**config.mk**
```make
export PLATFORM = asap7
export DESIGN_NAME = enc_hamming_pipe
export DESIGN_NICKNAME = d
export VERILOG_FILES = /design/src/rtl/enc_dec_pkg.sv /design/src/rtl/enc_hamming_calc.sv /design/src/rtl/enc_hamming_pipe.sv
export SDC_FILE = /design/constraint.sdc
export NUM_CORES = 1
export LEC_CHECK = 0
export BUFFER_PORTS_ARGS = -buffer_cell BUFx4_ASAP7_75t_R
export CAP_MARGIN = 40
export CORE_MARGIN = 1
export CORE_UTILIZATION = 55
export CORNER = WC
export CTS_BUF_LIST = BUFx4_ASAP7_75t_R BUFx8_ASAP7_75t_R BUFx16f_ASAP7_75t_R
export CTS_CLUSTER_SIZE = 24
export DETAILED_ROUTE_END_ITERATION = 7
export PLACE_DENSITY_LB_ADDON = 0.3
export SYNTH_ARGS = -nofsm -noshare
export SYNTH_HDL_FRONTEND = slang
export SYNTH_SLANG_ARGS = --single-unit
```
**constraint.sdc**
```tcl
# times in ps, capacitances in fF
create_clock -name clk -period 465 [get_ports clk]
set_input_delay 69.75 -clock clk [delete_from_list [all_inputs] [get_ports clk]]
set_output_delay 69.75 -clock clk [all_outputs]
set_load 2 [all_outputs]
```
**src/rtl/enc_dec_pkg.sv**
```systemverilog
// ----------------------------------------------------------------------------
// enc_dec_pkg
// Shared Hamming SECDED layout helpers for the encoder and decoder paths.
// Both sides derive parity count, codeword width and data-bit placement from
// these functions, so the two paths always agree on the layout.
//
// Codeword layout (index i = Hamming position i):
//   bit 0                : overall even parity over bits 1..CW-1
//   bits at 1,2,4,8,..   : Hamming parity bits
//   remaining positions  : data bits, ascending, data[0] at position 3
// ----------------------------------------------------------------------------
package enc_dec_pkg;

    localparam int MIN_DATA_DEPTH = 4;
    localparam int MAX_DATA_DEPTH = 64;

    // Smallest P such that 2**P >= d + P + 1.
    function automatic int par_bits(input int d);
        int p;
        p = 1;
        while ((1 << p) < (d + p + 1)) begin
            p++;
        end
        return p;
    endfunction

    // True for 1, 2, 4, 8, ... (the parity positions).
    function automatic bit is_pow2(input int i);
        return (i > 0) && ((i & (i - 1)) == 0);
    endfunction

    // Full SECDED codeword width: data + Hamming parity + overall parity.
    function automatic int cw_width(input int d);
        return d + par_bits(d) + 1;
    endfunction

    // Hamming position of data bit j (j-th non-power-of-two position >= 3).
    function automatic int data_pos(input int j);
        int n;
        n = 0;
        for (int i = 3; i < 2 * MAX_DATA_DEPTH; i++) begin
            if (!is_pow2(i)) begin
                if (n == j) begin
                    return i;
                end
                n++;
            end
        end
        return 0;
    endfunction

endpackage : enc_dec_pkg

```
**src/rtl/enc_hamming_calc.sv**
```systemverilog
// ----------------------------------------------------------------------------
// enc_hamming_calc
// Purely combinational Hamming SECDED encoder: scatters the data word into its
// codeword positions, builds the per-position parity XOR trees and appends the
// overall even-parity bit at index 0.
//
// Ports:
//   i_data  [DATA_DEPTH-1:0]  data word to encode
//   o_cw    [CW_WIDTH-1:0]    encoded codeword (no error injection here)
// ----------------------------------------------------------------------------
module enc_hamming_calc
    import enc_dec_pkg::*;
#(
    parameter  int DATA_DEPTH = 8,
    localparam int PAR_BITS   = par_bits(DATA_DEPTH),
    localparam int CW_WIDTH   = cw_width(DATA_DEPTH),
    localparam int POS_W      = $clog2(CW_WIDTH)
) (
    input  logic [DATA_DEPTH-1:0] i_data,
    output logic [CW_WIDTH-1:0]   o_cw
);

    logic [CW_WIDTH-1:0] w_placed;  // data scattered, parity slots still zero
    logic [PAR_BITS-1:0] w_par;     // Hamming parity bits, w_par[k] -> position 2**k
    logic [CW_WIDTH-1:0] w_body;    // codeword without the overall parity bit

    // Data placement: positions are elaboration-time constants, so this is
    // pure wiring.
    always_comb begin
        // NOTE: every always_comb output gets a full default first; any path
        // that left a bit unassigned would infer a latch.
        w_placed = '0;
        for (int j = 0; j < DATA_DEPTH; j++) begin
            w_placed[POS_W'(data_pos(j))] = i_data[j];
        end
    end

    // Parity at 2**k covers every position whose index has bit k set. Parity
    // slots in w_placed are zero, so including them in the sweep is harmless.
    always_comb begin
        w_par = '0;
        for (int k = 0; k < PAR_BITS; k++) begin
            for (int i = 1; i < CW_WIDTH; i++) begin
                if (((i >> k) & 1) == 1) begin
                    // NOTE: blocking '=' here on purpose: the accumulator must
                    // see its own previous value within the same evaluation.
                    w_par[k] = w_par[k] ^ w_placed[i];
                end
            end
        end
    end

    always_comb begin
        w_body = w_placed;
        for (int k = 0; k < PAR_BITS; k++) begin
            w_body[POS_W'(1 << k)] = w_par[k];
        end
    end

    // Bit 0 makes the whole codeword even parity.
    assign o_cw = {w_body[CW_WIDTH-1:1], ^w_body[CW_WIDTH-1:1]};

endmodule : enc_hamming_calc

```
**src/rtl/enc_hamming_pipe.sv**
```systemverilog
// ----------------------------------------------------------------------------
// enc_hamming_pipe
// Transmit-side Hamming SECDED encoder. Two-stage valid/ready pipeline
// (S1 = input payload, S2 = encoded codeword), one word per cycle, full
// backpressure, optional single-bit error injection per word, and a wrapping
// count of completed output handshakes.
//
// Ports:
//   clk        rising-edge clock
//   rst        synchronous active-high reset
//   in_valid   input word valid
//   in_ready   block can accept an input word (combinational)
//   in_data    data word
//   inj_en     flip one codeword bit of this word (sampled with in_data)
//   inj_pos    index of the bit to flip; >= CW_WIDTH flips nothing
//   out_valid  codeword valid
//   out_ready  downstream accepts the codeword
//   out_cw     codeword
//   word_cnt   count of completed output handshakes, wraps
// ----------------------------------------------------------------------------
module enc_hamming_pipe
    import enc_dec_pkg::*;
#(
    parameter  int DATA_DEPTH = 8,
    parameter  int CNT_WIDTH  = 16,
    localparam int CW_WIDTH   = cw_width(DATA_DEPTH),
    localparam int POS_W      = $clog2(CW_WIDTH)
) (
    input  logic                  clk,
    input  logic                  rst,
    input  logic                  in_valid,
    output logic                  in_ready,
    input  logic [DATA_DEPTH-1:0] in_data,
    input  logic                  inj_en,
    input  logic [POS_W-1:0]      inj_pos,
    output logic                  out_valid,
    input  logic                  out_ready,
    output logic [CW_WIDTH-1:0]   out_cw,
    output logic [CNT_WIDTH-1:0]  word_cnt
);

    // Stage 1: raw payload
    logic                  r_s1_v;
    logic [DATA_DEPTH-1:0] r_s1_data;
    logic                  r_s1_inj_en;
    logic [POS_W-1:0]      r_s1_inj_pos;

    // Stage 2: encoded codeword
    logic                  r_s2_v;
    logic [CW_WIDTH-1:0]   r_s2_cw;

    logic [CNT_WIDTH-1:0]  r_word_cnt;

    logic                  w_s1_adv;
    logic                  w_in_fire;
    logic                  w_s1_fire;
    logic                  w_out_fire;
    logic [CW_WIDTH-1:0]   w_enc_cw;
    logic [CW_WIDTH-1:0]   w_flip;

    // S1 may move forward whenever S2 is empty or being drained this cycle.
    // in_ready is derived combinationally from that so a full pipe still
    // streams one word per cycle without a bubble.
    assign w_s1_adv   = !r_s2_v || out_ready;
    assign in_ready   = !r_s1_v || w_s1_adv;
    assign w_in_fire  = in_valid && in_ready;
    assign w_s1_fire  = r_s1_v && w_s1_adv;
    assign w_out_fire = r_s2_v && out_ready;

    enc_hamming_calc #(
        .DATA_DEPTH (DATA_DEPTH)
    ) u_calc (
        .i_data (r_s1_data),
        .o_cw   (w_enc_cw)
    );

    // Injection mask: a single one-hot bit, or nothing when disabled or the
    // position lies beyond the codeword.
    assign w_flip = (r_s1_inj_en && (int'(r_s1_inj_pos) < CW_WIDTH))
                  ? (CW_WIDTH'(1) << r_s1_inj_pos)
                  : '0;

    // Valid flags, output codeword and counter: these define what the
    // outside world sees, so they are reset.
    always_ff @(posedge clk) begin
        if (rst) begin
            r_s1_v     <= 1'b0;
            r_s2_v     <= 1'b0;
            r_s2_cw    <= '0;
            r_word_cnt <= '0;
        end else begin
            // NOTE: non-blocking '<=' for all state so every register samples
            // pre-edge values regardless of statement order.
            if (in_ready) begin
                r_s1_v <= in_valid;
            end
            if (w_s1_adv) begin
                r_s2_v <= r_s1_v;
            end
            if (w_s1_fire) begin
                r_s2_cw <= w_enc_cw ^ w_flip;
            end
            if (w_out_fire) begin
                r_word_cnt <= r_word_cnt + CNT_WIDTH'(1);
            end
        end
    end

    // NOTE: the S1 payload is deliberately not reset; it is only ever consumed
    // under r_s1_v, so a reset term would just add fan-out on rst.
    always_ff @(posedge clk) begin
        if (w_in_fire) begin
            r_s1_data    <= in_data;
            r_s1_inj_en  <= inj_en;
            r_s1_inj_pos <= inj_pos;
        end
    end

    assign out_valid = r_s2_v;
    assign out_cw    = r_s2_cw;
    assign word_cnt  = r_word_cnt;

endmodule : enc_hamming_pipe

```
==> impl_metrics.tcl <==
set metrics [dict create \
    synth.distinct_cells 31 \
    gp_congestion 0.5388 \
    die_h_um 9.526 \
    drive_above_1_share_pct 31.56 \
    drc 0 \
    num_rows 27 \
    io_pins 48 \
    cts_buffer_depth 2 \
    critPathLaunch "out_valid" \
    async_reset_ff_share_pct 0 \
    cts_tree "done" \
    crit_path_frequent_cell "OR5x1" \
    design.die.area_sq_um 90.74 \
    period_share_pct 88.06 \
    tns_ps 0 \
    dp_hpwl_um 365.7 \
    globalRouteTotalUtil_pct 6.845 \
    portBuffers 43 \
    cts_hold_buf 0 \
    wirelength_um 481 \
    avgSynthCellArea_sq_um 0.1256 \
    crit_chain "OR2x2 > OR5x1 > OR5x1 > AO21x1" \
    die_w_um 9.526 \
    seq_area_frac_synth_pct 37.44 \
    diodes 0 \
    required_ps 542 \
    p_leak_nw 496.9 \
    overflow 0 \
    status "finished clean" \
    hold_depth 3 \
    synthCells 248 \
    clk_pin_slew_ps 36 \
    cp-start-kind "flop" \
    slew_headroom_pct 38.49 \
    grt_pass1_vias 1954 \
    core_area_sq_um 54.33 \
    ir_worst_vdd_mv 1.655 \
    syn2layout_area_growth_pct 17.69 \
    drv_slew 0 \
    nets 298 \
    fmax_mhz 2442 \
    cts.htree.levels 2 \
    path_max_fanout 12 \
    critPathKind "flop to flop" \
    hold_violations 0 \
    r2r-start "out_valid" \
    cts_resized 0 \
    setup_ws_ps 55.51 \
    end_kind "flop" \
    min_from "in_valid" \
    final_common_cell "BUFx4" \
    clock-root-buffer "BUFx4" \
    worst_path_max_delay_cell "OR5x1" \
    pre_cts_ws_ps 62.88 \
    start_util_pct 57.35 \
    syn-cell-area_sq_um 31.16 \
    drv_cap 0 \
    skew_ps 4.858 \
    synthFlopType "DFFHQNx1" \
    power.density_nw_per_um2 4715 \
    worst_ep_arrival_time_ps 487 \
    holdCritPathClass "primary input to flop" \
    clk_latency_ps 80 \
    routed_via_density 6.188 \
    vias 2079 \
    synth.net_count 265 \
    detail-route-antenna-nets 0 \
    clock-sinks 40 \
    yosys_warnings 1 \
    ys_ff_latch 40 \
    grt_first_pass_wirelength_um 811 \
    finalSetupViolations 0 \
    tightest_slew_ps 196.8 \
    drt_iter0_drc 54 \
    whs_ps 30.27 \
    fin_crit_ps 409.5 \
    rsz0062_at_grt "false" \
    grt_max_degree 23 \
    slowest_delay_ps 125 \
    wire_per_inst_um 1.432 \
    cts_buffers 5 \
    worst_r2r_path_depth 4 \
    cts_setup_buffers 0 \
    mostFrequentLayoutCells "BUFx4 (48), INVx1 (40), DFFHQNx1 (40), NOR2x1 (25), AO21x1 (21)" \
    first_pass_iters 4 \
]
layout make-up:
cell class,instances,area (sq um)
flip-flops and latches,40,11.66
well taps,54,1.575
multi-input cells,148,16.15
fillers,299,17.66
clock buffers,7,0.8602
clock inverters,1,0.07290
repair buffers,45,4.534
inverters,41,1.808
power breakdown:
| part | switching [W] | internal (W) |
|---|---|---|
| combinational | 0.0000118 | 0.0000181 |
| sequential | 0.00000550 | 0.0000845 |
| clock | 0.0000253 | 0.0000272 |
| total | 0.0000426 | 0.000130 |
critical path: cells and delay by family, from the launching register on:
family | cells | cell delay [ps]
compound gates | 1 | 35
flops | 1 | 111
simple gates | 3 | 259
final timing paths:
kind	end	slack, ps
hold / removal	r_s1_v	30
hold reg to reg	word_cnt[10]	85
setup / recovery	word_cnt[13]	56
setup reg to reg	word_cnt[13]	56
state kept, by name, summed over array words and instances (netlist names):
name and count:
r_s1_inj_pos 4, out_valid 1, r_s1_data 4, word_cnt 16
r_s1_inj_en 1, out_cw 13, r_s1_v 1
cell usage after synthesis (4+ instances only):
| cell type | instances | area (sq um) |
|---|---|---|
| OR3x1 | 12 | 1.050 |
| NOR3x1 | 4 | 0.6415 |
| DFFHQNx1 | 40 | 11.66 |
| OR5x1 | 9 | 1.050 |
| AO221x1 | 4 | 0.5832 |
| AND2x2 | 5 | 0.4374 |
| XOR2x2 | 4 | 0.6415 |
| AND3x1 | 11 | 0.9623 |
| NOR2x1 | 25 | 2.187 |
| AND5x1 | 8 | 0.9331 |
| AO21x1 | 21 | 1.837 |
| AO22x1 | 4 | 0.5249 |
| AOI21x1 | 6 | 0.6998 |
| XNOR2x2 | 14 | 2.245 |
| INVx1 | 40 | 1.750 |
| BUFx2 | 15 | 1.094 |
kinds of logic after synthesis:
family	share of synthesized area, %
buffers and inverters	10.72
XOR/XNOR	9.265
AO/OA/AOI/OAI	16.14
flip-flops	37.44
AND/OR/NAND/NOR	26.44
per-layer routing:
metal,GRT usage (%),routed length [um],vias up
M6,0,0,0
M7,0,0,-
M1,-,-,898
M5,2.495,17,0
M4,2.618,41,26
M3,12.00,218,87
M2,16.49,203,1068
metrics by stage:
step                utilization (%)   power, W  cells  area, sq um
floorplan                         -  0.0001184    248        31.16
global placement              65.78  0.0001234    328        35.74
detailed placement            65.78  0.0001236    328        35.74
CTS                           67.50  0.0001739    336        36.67
global route                  67.50  0.0001776    336        36.67
finish                        67.50  0.0001729    336        36.67
No activity file was read; power rests on OpenSTA's default activity.
